$ cat src/rtl/mem_port_arbiter.sv
// rtl/mem_port_arbiter.sv - two-requester round-robin arbiter for a shared memory port
//
// Purpose: grants one of two requesters (0 = instruction fetch, 1 = data access)
// access to a single memory port, registers the winner's address, waits for
// mem_ack and pulses a per-requester done. Ties go to the requester not served last.
//
// Optional feature: define ARB_TIMEOUT_EN to add a BUSY-cycle counter that
// abandons an access after TIMEOUT cycles without mem_ack and pulses err.
//
// Ports:
//   clk        - clock, all state changes on the rising edge
//   rst_n      - asynchronous active-low reset
//   req0/req1  - access requests
//   addr0/addr1- requester addresses (ADDR_WIDTH bits)
//   gnt0/gnt1  - high while that requester owns the port
//   done0/done1- one-cycle completion pulse
//   sel        - shared address/data mux select (0 = requester 0)
//   mem_req    - memory access strobe
//   mem_addr   - registered address of the granted requester
//   mem_ack    - memory completion, sampled on the rising edge
//   err        - one-cycle timeout pulse (ARB_TIMEOUT_EN builds only)

module mem_port_arbiter #(
  parameter int unsigned ADDR_WIDTH = 8,
  parameter int unsigned TIMEOUT    = 15
) (
  input  logic                  clk,
  input  logic                  rst_n,
  input  logic                  req0,
  input  logic                  req1,
  input  logic [ADDR_WIDTH-1:0] addr0,
  input  logic [ADDR_WIDTH-1:0] addr1,
  output logic                  gnt0,
  output logic                  gnt1,
  output logic                  done0,
  output logic                  done1,
  output logic                  sel,
  output logic                  mem_req,
  output logic [ADDR_WIDTH-1:0] mem_addr,
  input  logic                  mem_ack
`ifdef ARB_TIMEOUT_EN
  ,
  output logic                  err
`endif
);

  typedef enum logic [1:0] {
    IDLE = 2'd0,
    BUSY = 2'd1,
    DONE = 2'd2
  } state_t;

  state_t                  state_q, state_d;
  logic                    sel_q, sel_d;
  logic [ADDR_WIDTH-1:0]   mem_addr_q, mem_addr_d;
  logic                    gnt0_q, gnt0_d;
  logic                    gnt1_q, gnt1_d;
  logic                    mem_req_q, mem_req_d;
  logic                    done0_q, done0_d;
  logic                    done1_q, done1_d;
  // Last-served pointer: 1 after reset so requester 0 wins the first tie.
  logic                    last_q, last_d;

  logic                    any_req;
  logic                    winner;
  logic                    timeout_hit;

  assign any_req = req0 | req1;
  // On a tie pick the requester not served last; otherwise the sole requester.
  assign winner  = (req0 & req1) ? ~last_q : req1;

  // Out-of-range TIMEOUT (outside 1..255) elaborates this marker block so it
  // shows up in the elaborated hierarchy.
  if (TIMEOUT == 0 || TIMEOUT > 255) begin : g_timeout_out_of_range
  end

`ifdef ARB_TIMEOUT_EN
  localparam logic [7:0] TO_LAST = 8'(TIMEOUT - 1);

  logic [7:0] cnt_q, cnt_d;
  logic       err_q, err_d;

  // cnt_q holds the number of completed BUSY cycles; the edge that would
  // complete the TIMEOUT-th cycle without an ack ends the access.
  assign timeout_hit = (state_q == BUSY) && !mem_ack && (cnt_q == TO_LAST);
  assign err         = err_q;
`else
  assign timeout_hit = 1'b0;
`endif

  // State register
  always_ff @(posedge clk or negedge rst_n) begin
    if (!rst_n) begin
      state_q <= IDLE;
    end else begin
      state_q <= state_d;
    end
  end

  // Next-state logic
  always_comb begin
    state_d = state_q;
    case (state_q)
      IDLE:    if (any_req) state_d = BUSY;
      BUSY:    if (mem_ack || timeout_hit) state_d = DONE;
      DONE:    state_d = IDLE;
      default: state_d = IDLE;
    endcase
  end

  // Output / datapath next values
  always_comb begin
    sel_d      = sel_q;
    mem_addr_d = mem_addr_q;
    gnt0_d     = gnt0_q;
    gnt1_d     = gnt1_q;
    mem_req_d  = mem_req_q;
    done0_d    = 1'b0;
    done1_d    = 1'b0;
    last_d     = last_q;
`ifdef ARB_TIMEOUT_EN
    cnt_d      = cnt_q;
    err_d      = 1'b0;
`endif
    case (state_q)
      IDLE: begin
        if (any_req) begin
          sel_d      = winner;
          mem_addr_d = winner ? addr1 : addr0;
          gnt0_d     = ~winner;
          gnt1_d     = winner;
          mem_req_d  = 1'b1;
`ifdef ARB_TIMEOUT_EN
          cnt_d      = 8'd0;
`endif
        end
      end
      BUSY: begin
        // An ack on the same edge as the timeout wins: the access completed.
        if (mem_ack) begin
          gnt0_d    = 1'b0;
          gnt1_d    = 1'b0;
          mem_req_d = 1'b0;
          done0_d   = ~sel_q;
          done1_d   = sel_q;
          last_d    = sel_q;
        end else if (timeout_hit) begin
          gnt0_d    = 1'b0;
          gnt1_d    = 1'b0;
          mem_req_d = 1'b0;
`ifdef ARB_TIMEOUT_EN
          err_d     = 1'b1;
`endif
        end else begin
`ifdef ARB_TIMEOUT_EN
          cnt_d     = cnt_q + 8'd1;
`endif
        end
      end
      DONE: begin
        gnt0_d    = 1'b0;
        gnt1_d    = 1'b0;
        mem_req_d = 1'b0;
      end
      default: begin
        gnt0_d    = 1'b0;
        gnt1_d    = 1'b0;
        mem_req_d = 1'b0;
      end
    endcase
  end

  always_ff @(posedge clk or negedge rst_n) begin
    if (!rst_n) begin
      sel_q      <= 1'b0;
      mem_addr_q <= '0;
      gnt0_q     <= 1'b0;
      gnt1_q     <= 1'b0;
      mem_req_q  <= 1'b0;
      done0_q    <= 1'b0;
      done1_q    <= 1'b0;
      last_q     <= 1'b1;
    end else begin
      sel_q      <= sel_d;
      mem_addr_q <= mem_addr_d;
      gnt0_q     <= gnt0_d;
      gnt1_q     <= gnt1_d;
      mem_req_q  <= mem_req_d;
      done0_q    <= done0_d;
      done1_q    <= done1_d;
      last_q     <= last_d;
    end
  end

`ifdef ARB_TIMEOUT_EN
  always_ff @(posedge clk or negedge rst_n) begin
    if (!rst_n) begin
      cnt_q <= 8'd0;
      err_q <= 1'b0;
    end else begin
      cnt_q <= cnt_d;
      err_q <= err_d;
    end
  end
`endif

  assign sel      = sel_q;
  assign mem_addr = mem_addr_q;
  assign gnt0     = gnt0_q;
  assign gnt1     = gnt1_q;
  assign mem_req  = mem_req_q;
  assign done0    = done0_q;
  assign done1    = done1_q;

endmodule

$ cat config.mk
export PLATFORM = asap7
export DESIGN_NAME = mem_port_arbiter
export DESIGN_NICKNAME = d
export VERILOG_FILES = /design/src/rtl/mem_port_arbiter.sv
export SDC_FILE = /design/constraint.sdc
export NUM_CORES = 1
export LEC_CHECK = 0
export ABC_AREA = 0
export BUFFER_PORTS_ARGS = -buffer_cell BUFx2_ASAP7_75t_R
export CAP_MARGIN = 0
export CELL_PAD_IN_SITES_DETAIL_PLACEMENT = 0
export CELL_PAD_IN_SITES_GLOBAL_PLACEMENT = 1
export CORE_ASPECT_RATIO = 0.8
export CORE_MARGIN = 2.5
export CORE_UTILIZATION = 36
export CORNER = TC
export DETAILED_ROUTE_END_ITERATION = 10
export GPL_TIMING_DRIVEN = 0
export MAX_ROUTING_LAYER = M5
export PLACE_DENSITY = 0.85
export SYNTH_ARGS = -nofsm -noshare
export SYNTH_HDL_FRONTEND = slang
export SYNTH_SLANG_ARGS = --single-unit
$ cat constraint.sdc
# times in ps, capacitances in fF
create_clock -name clk -period 266 [get_ports clk]
set_input_delay 39.9 -clock clk [delete_from_list [all_inputs] [get_ports clk]]
set_output_delay 39.9 -clock clk [all_outputs]
set_load 2 [all_outputs]
==> results of run 1 <==
through the flow:
stage	instances	setup slack [ps]	utilization	total power [mW]
2_1_floorplan	79	52.6	-	0.239
3_3_place_gp	145	45.6	0.564	0.290
3_5_place_dp	145	44.1	0.564	0.291
4_1_cts	149	40.8	0.575	0.323
5_1_grt	149	35.5	0.575	0.334
6_report	149	40.4	0.575	0.319
path summary, 6_finish.rpt:
path,start,slack [ps],cells after the start,endpoint
min in group clk,mem_ack,20,2,done0$_DFF_PN0_
worst max-delay path,mem_req$_DFFE_PN0P_,40,4,mem_addr[6]$_DFFE_PN0P_
worst max register to register,mem_req$_DFFE_PN0P_,40,4,mem_addr[6]$_DFFE_PN0P_
worst min-delay path,rst_n,14,2,state_q[1]$_DFFE_PN0P_
max in group asynchronous,rst_n,210,2,last_q$_DFFE_PN1P_
worst min register to register,last_q$_DFFE_PN1P_,63,1,last_q$_DFFE_PN1P_
registers in the layout (all words and copies together) (netlist names):
| register | cells |
|---|---|
| last_q | 1 |
| mem_addr | 8 |
| gnt1 | 1 |
| mem_req | 1 |
| sel | 1 |
| gnt0 | 1 |
| state_q | 1 |
| done1 | 1 |
| done0 | 1 |
routing by layer:
| metal | vias to the layer above | track usage | wire, um |
|---|---|---|---|
| M1 | 306 | - | - |
| M2 | 427 | 0.0609 | 98 |
| M5 | 0 | 0.0146 | 22 |
| M7 | - | - | 0 |
| M3 | 52 | 0.0466 | 102 |
| M4 | 14 | 0.0310 | 46 |
| M6 | 0 | - | 0 |
timing repair:
item | CTS | global route
setup endpoints to repair | 0 | 0
hold endpoints to repair | 6 | 0
hold buffers | 1 | 0
logic make-up (layout without fill, tap and decap cells):
logic type,count (synthesis),after routing,share of synthesized area
other,1,16,0.00426
buffers and inverters,20,58,0.0994
AO/OA/AOI/OAI,14,14,0.193
AND/OR/NAND/NOR,13,13,0.112
flip-flops,16,16,0.591
final cells by class:
type / instances / area, um2
fillers: 156 / 10.8
inverters: 18 / 0.802
multi-input cells: 27 / 3.13
clock buffers: 3 / 0.219
well taps: 32 / 0.933
flip-flops and latches: 16 / 6.07
plain buffers: 2 / 0.219
tie cells: 16 / 0.700
repair buffers: 35 / 2.55
placed cells by master, fill, tap and decap left out, drive strengths merged, types with 2 or more instances in the layout:
| cell type | instances |
|---|---|
| INV | 18 |
| AND2 | 3 |
| NAND2 | 2 |
| BUF | 40 |
| TIEHI | 16 |
| NOR2 | 3 |
| OR3 | 3 |
| DFFASRHQN | 16 |
| AO222 | 8 |
| AO21 | 4 |
power breakdown:
part           switching, mW  total (mW)  internal, mW
Clock                 0.0206      0.0323        0.0118
Combinational         0.0773       0.157        0.0797
Sequential            0.0180       0.130         0.112
worst register-to-register path, stage delays in order (launching register included):
cell and delay [ps]:
DFFASRHQNx1 83, AND2x2 35, OA211x2 38, BUFx6f 22, AO222x2 44
==> impl_metrics.tcl, run 1 <==
set metrics [dict create \
    status "finished, final reports clean" \
    finClkSkew_ps 3.57 \
    cts_tree "done" \
    yosysMostFrequentCell "INVx1" \
    critPathMaxFanout 10 \
    initial_core_util 0.404 \
    yosys.area.top_type_share 0.591 \
    dieHeight_um 9.78 \
    worst_pin_slew_ps 72.6 \
    gp_congestion 0.514 \
    relSlewSlack 0.773 \
    io_pins 35 \
    cp_num_buf_inv 1 \
    ir_worst_vdd_v 0.0108 \
    path_cells "AND2x2 > OA211x2 > BUFx6f > AO222x2" \
    rsz0062_at_grt "false" \
    synth_top_cell_by_area "DFFASRHQNx1" \
    leakage_nw 8.73 \
    synth.distinct_cells 16 \
    ys_seq_area_frac 0.591 \
    vias_per_cell 5.36 \
    num-nets-final 140 \
    area_growth_pct 42.5 \
    synth_warnings 1 \
    synth_seq_cells 16 \
    cts_resized 0 \
    synth_cells 64 \
    dpl_cell_area_um2 14.3 \
    antenna_cells 0 \
    synthArstFlopShare 1.00 \
    grt_max_degree 17 \
    worstSetupPathType "reg2reg" \
    clk_transition_reported_paths_ps 27 \
    row_count 16 \
    crit_slowest_cell "DFFASRHQNx1" \
    clockBufferDepth 2 \
    setup_tns_ps 0 \
    vias 799 \
    grt_pass1_wl_um 410 \
    fin_hold_ws_ps 14.0 \
    drt-wirelength-per-cell_um 1.81 \
    slew_violations 0 \
    drtPass1Iterations 4 \
    synth_area_leaders "DFFASRHQNx1, AO222x2, INVx1" \
    postCtsSetupBuffers 0 \
    drt-total-wl_um 269 \
    drtIter0Drc 10 \
    pwr_density_cell_nw_per_um2 21800 \
    synth_commonest_cells "INVx1, DFFASRHQNx1, AO222x2, AO21x1" \
    drive_gt1_frac 0.453 \
    io_buffer_count 34 \
    clk_latency_ps 42 \
    cpPeakStageDelay_ps 83 \
    period_minus_slack_ps 226 \
    fmax_mhz 4430 \
    first_global_vias 747 \
    track_usage 0.0397 \
    cp_top_family "flip-flops" \
    h-tree-depth 1 \
    cts_root_buffer "BUFx2" \
    holdCritPathClass "in2async" \
    hold_violations 0 \
    fin_area_um2 14.6 \
    grt-ovfl-total 0 \
    critPathRequiredTime_ps 304 \
    arrival_ps 264 \
    core_area_um2 25.4 \
    setup_viol 0 \
    synth_flop_cell "DFFASRHQNx1" \
    drv_cap 0 \
    fin_crit_sh 0.848 \
    die_x_um 11.0 \
    clock-sinks 16 \
    dieArea_um2 107 \
    numCtsBuffers 3 \
    synthesis.area_um2 10.3 \
    place_hpwl_um 227 \
    drc 0 \
    crit_path_end_kind "flip-flop" \
    avgSynthCellArea_um2 0.160 \
    ant_nets 0 \
    start_kind "flip-flop" \
]
(Power assumes the default switching activity.)
==> inputs of run 2 (changes only) <==
Clock period 266 ps to 220 ps, I/O delays scaled along.
==> run 2 against run 1 <==
  * First-iteration DRC count up 30%
  * Critical path type unchanged
  * Critical path depth rose by 1
  * Via count is 3.4% higher
==> impl_metrics.tcl, run 2 (synthesized netlist as in run 1, its figures left out) <==
set metrics [dict create \
    status "finished, final reports clean" \
    final_cells 152 \
    cts_tree "done" \
    num-nets-final 143 \
    grt-ovfl-total 0 \
    dp.cells 145 \
    setup_slack_ps 10.0 \
    hold_violations 0 \
    leakage_nw 9.08 \
    drc 0 \
    row_count 16 \
    routedLengthm2_um 97 \
    clockBufferDepth 2 \
    setup_viol 0 \
    io_pins 35 \
    wl_m4_um 49 \
    mostFrequentLayoutCell "BUFx2" \
    place_hpwl_um 227 \
    clk_latency_ps 42 \
    path_cells "BUFx3 > INVx2 > OR3x1 > BUFx2 > AO222x2" \
    start_kind "flip-flop" \
    cpPeakStageDelay_ps 67 \
    worstSetupPathType "reg2reg" \
    utilization 0.585 \
    ant_nets 0 \
    clk_transition_reported_paths_ps 27 \
    clock-sinks 16 \
    comb_power_share 0.517 \
    critPathRequiredTime_ps 259 \
    grt_pass1_wl_um 417 \
    cp_num_buf_inv 3 \
    die_x_um 11.0 \
    largest_reg_flops 8 \
    dpl_cell_area_um2 14.3 \
    track_usage 0.0406 \
    crit_path_end_kind "flip-flop" \
    numCtsBuffers 3 \
    cp_top_family "flip-flops" \
    fin_area_um2 14.9 \
    p_sw_uw 143 \
    arrival_ps 249 \
    cts_root_buffer "BUFx2" \
    io_buffer_count 34 \
    drt-total-wl_um 271 \
    antenna_cells 0 \
    dieArea_um2 107 \
    route.m3.wl_um 102 \
    holdCritPathClass "in2async" \
    initial_core_util 0.404 \
    swShare 0.360 \
    reg2reg_from "mem_req$_DFFE_PN0P_" \
    core_area_um2 25.4 \
    slew_violations 0 \
    h-tree-depth 1 \
    dp_slack_ps -1.91 \
    ir_worst_vdd_v 0.0138 \
    critPathMaxFanout 10 \
    crit_slowest_cell "DFFASRHQNx1" \
    setup.worst_path.start "mem_req$_DFFE_PN0P_" \
    p_int_uw 254 \
    relSlewSlack 0.776 \
    clkPwrFrac 0.098 \
    drive_gt1_frac 0.467 \
    fmax_mhz 4760 \
    rsz0062_at_grt "false" \
    gp_congestion 0.514 \
    drtIter0Drc 13 \
    drv_cap 0 \
    grt_max_degree 17 \
    pwr_density_cell_nw_per_um2 26700 \
    fin_crit_sh 0.955 \
    mostFrequentLayoutCells "BUFx2, INVx1, DFFASRHQNx1, TIEHIx1, AO222x2" \
    worst_pin_slew_ps 71.6 \
    dieHeight_um 9.78 \
    drtPass1Iterations 4 \
    drt-wirelength-per-cell_um 1.78 \
    vias_per_cell 5.43 \
    first_global_vias 768 \
    finClkSkew_ps 3.58 \
    area_growth_pct 45.0 \
    vias 826 \
    pwr-share-seq 0.385 \
    period_minus_slack_ps 210 \
]
[run 2: cell types whose count changed in the layout (fill, tap and decap cells not counted)]
cell   delta
BUFx3     +3
[run 2: layout make-up]
type	count	area, um2
well taps	32	0.933
multi-input cells	27	3.13
fillers	157	10.5
clock buffers	3	0.219
tie cells	16	0.700
inverters	18	0.802
flip-flops and latches	16	6.07
repair buffers	38	2.81
plain buffers	2	0.219
[run 2: final timing paths]
kind,endpoint,cells after the start,slack (ps)
worst max-delay path,mem_addr[7]$_DFFE_PN0P_,5,10
worst min-delay path,state_q[1]$_DFFE_PN0P_,2,7
worst max register to register,mem_addr[7]$_DFFE_PN0P_,5,10
worst min register to register,last_q$_DFFE_PN1P_,1,63
max in group asynchronous,last_q$_DFFE_PN1P_,2,171
min in group clk,done0$_DFF_PN0_,2,13
[run 2: per-stage QoR]
step           hold slack [ps]  power, mW  setup TNS (ps)
6_report                  6.69      0.397               0
5_1_grt                   8.22      0.415               0
4_1_cts                   7.32      0.399               0
3_5_place_dp              44.1      0.352           -11.5
3_3_place_gp              43.4      0.350           -1.77
2_1_floorplan             6.33      0.289               0
[run 2: routing by layer]
metal / share of wire / global-route usage / vias to the layer above
M5: 0.081 / 0.0169 / 0
M6: 0 / - / 0
M4: 0.18 / 0.0310 / 14
M3: 0.38 / 0.0480 / 68
M7: 0 / - / -
M1: - / - / 312
M2: 0.36 / 0.0609 / 432
[run 2: timing repair]
item | 4_1_cts | 5_1_grt
setup endpoints to repair | 8 | 7
endpoints found under the hold margin | 15 | 0
setup buffers | 2 | 1
hold buffers | 1 | 0
gates resized for setup | 0 | 0
[run 2: power groups by stage]
stage / Combinational [mW] / Clock (mW) / Sequential (mW)
5_1_grt: 0.218 / 0.0425 / 0.154
6_report: 0.205 / 0.0391 / 0.153
4_1_cts: 0.205 / 0.0398 / 0.154
2_1_floorplan: 0.132 / 0 / 0.157
3_5_place_dp: 0.192 / 0 / 0.160
3_3_place_gp: 0.191 / 0 / 0.159
==> inputs of run 3 (changes only) <==
Settings changed: MAX_ROUTING_LAYER M5 to not set.
==> run 3 against run 2 <==
  * Sequential cell count unchanged
  * Non-clock buffer count stayed put
  * Cell count is the same
  * Clock skew fell by 0.52 ps
  * Combinational power barely moved
  * Critical path type unchanged
  * Highest routed layer unchanged
==> impl_metrics.tcl, run 3 (synthesized netlist as in run 1, its figures left out) <==
set metrics [dict create \
    dieArea_um2 107 \
    drc 0 \
    holdCritPathClass "in2async" \
    io_pins 35 \
    io_buffer_count 34 \
    core_area_um2 25.4 \
    reg2reg_depth 5 \
    clockBufferDepth 2 \
    fin_area_um2 14.9 \
    rsz0062_at_grt "false" \
    fmax_mhz 4770 \
    antenna_cells 0 \
    relSlewSlack 0.776 \
    drt-wirelength-per-cell_um 1.77 \
    grt-ovfl-total 0 \
    start_kind "flip-flop" \
    crit_path_end_kind "flip-flop" \
    vias 812 \
    initial_core_util 0.404 \
    drive_gt1_frac 0.467 \
    gp_congestion 0.470 \
    status "finished, final reports clean" \
    m4_usage 0.0302 \
    track_usage 0.0311 \
    first_global_vias 779 \
    drtPass1Iterations 2 \
    cts_root_buffer "BUFx2" \
    grt_use_m2 0.0606 \
    ir_worst_vdd_v 0.0138 \
    grt.m3_usage 0.0450 \
    critPathRequiredTime_ps 257 \
    cp_num_buf_inv 3 \
    grt_max_degree 17 \
    dpl_cell_area_um2 14.3 \
    leakage_nw 9.08 \
    slew_violations 0 \
    r2r_end "mem_addr[6]$_DFFE_PN0P_" \
    mostFrequentLayoutCells "BUFx2, INVx1, DFFASRHQNx1, TIEHIx1, AO222x2" \
    drt-total-wl_um 269 \
    mostFrequentLayoutCell "BUFx2" \
    die_x_um 11.0 \
    setup_viol 0 \
    row_count 16 \
    clk_transition_reported_paths_ps 26 \
    hold_violations 0 \
    clock-sinks 16 \
    vias_per_cell 5.34 \
    worst_pin_slew_ps 71.6 \
    grt-busiest-layer "M2" \
    cts_resized 0 \
    dieHeight_um 9.78 \
    arrival_ps 247 \
    p_total_uw 396 \
    area_growth_pct 45.0 \
    finClkSkew_ps 3.05 \
    period_minus_slack_ps 209 \
    reg2reg_from "mem_req$_DFFE_PN0P_" \
    cts_tree "done" \
    grt_pass1_wl_um 414 \
    cp_top_family "flip-flops" \
    h-tree-depth 1 \
    numCtsBuffers 3 \
    path_cells "BUFx3 > INVx2 > OR3x1 > BUFx2 > AO222x2" \
    worstSetupPathType "reg2reg" \
    fin_crit_sh 0.952 \
    reg2reg_slack_ps 11 \
    num-nets-final 143 \
    ant_nets 0 \
    crit_slowest_cell "DFFASRHQNx1" \
    drtIter0Drc 8 \
    largest_reg_flops 8 \
    clk_latency_ps 42 \
    place_hpwl_um 227 \
    critPathMaxFanout 10 \
    pwr_density_cell_nw_per_um2 26600 \
    drv_cap 0 \
    cpPeakStageDelay_ps 66 \
]
[run 3: cell counts in the layout (fill, tap and decap cells not counted)]
Identical to the previous run, type by type.
[run 3: per-layer routing]
metal / wire, um / share of wire / vias up
M1: - / - / 312
M3: 98 / 0.36 / 69
M2: 96 / 0.36 / 413
M7: 0 / 0 / -
M5: 28 / 0.10 / 0
M6: 0 / 0 / 0
M4: 47 / 0.17 / 18
[run 3: final cells by class]
class	instances	area, um2
Fill cell	157	10.5
Sequential cell	16	6.07
Multi-Input combinational cell	27	3.13
Timing Repair Buffer	38	2.81
Tap cell	32	0.933
Inverter	18	0.802
Tie cell	16	0.700
Clock buffer	3	0.219
Buffer	2	0.219
[run 3: power by group]
group          total, mW  switching [mW]  internal, mW
combinational      0.205           0.100         0.105
clock             0.0384          0.0242        0.0142
sequential         0.153          0.0176         0.135
total              0.396           0.142         0.254
[run 3: through the flow]
step	utilization	instances	setup TNS, ps	hold slack, ps	setup WS (ps)
after floorplan	-	79	0	6.33	6.64
after global placement	0.564	145	-1.53	43.4	-0.371
after detailed placement	0.564	145	-11.3	44.0	-1.88
after CTS	0.582	151	0	7.33	1.83
after global routing	0.585	152	0	8.25	3.81
final	0.585	152	0	7.76	10.5
[run 3: worst max path at each step]
stage	start	to	slack [ps]	cells past startpoint
after global placement	mem_req$_DFFE_PN0P_	mem_addr[1]$_DFFE_PN0P_	-0.4	4
after global routing	mem_req$_DFFE_PN0P_	mem_addr[4]$_DFFE_PN0P_	4	5
after floorplan	mem_req$_DFFE_PN0P_	mem_addr[0]$_DFFE_PN0P_	7	4
after CTS	state_q[1]$_DFFE_PN0P_	mem_addr[4]$_DFFE_PN0P_	2	4
final	mem_req$_DFFE_PN0P_	mem_addr[6]$_DFFE_PN0P_	11	5
after detailed placement	mem_req$_DFFE_PN0P_	mem_addr[4]$_DFFE_PN0P_	-2	4
[run 3: timing repair]
action	in CTS	in global routing
hold endpoints to repair	15	0
hold buffers	1	0
endpoints found under the setup margin	8	7
setup buffers	2	1
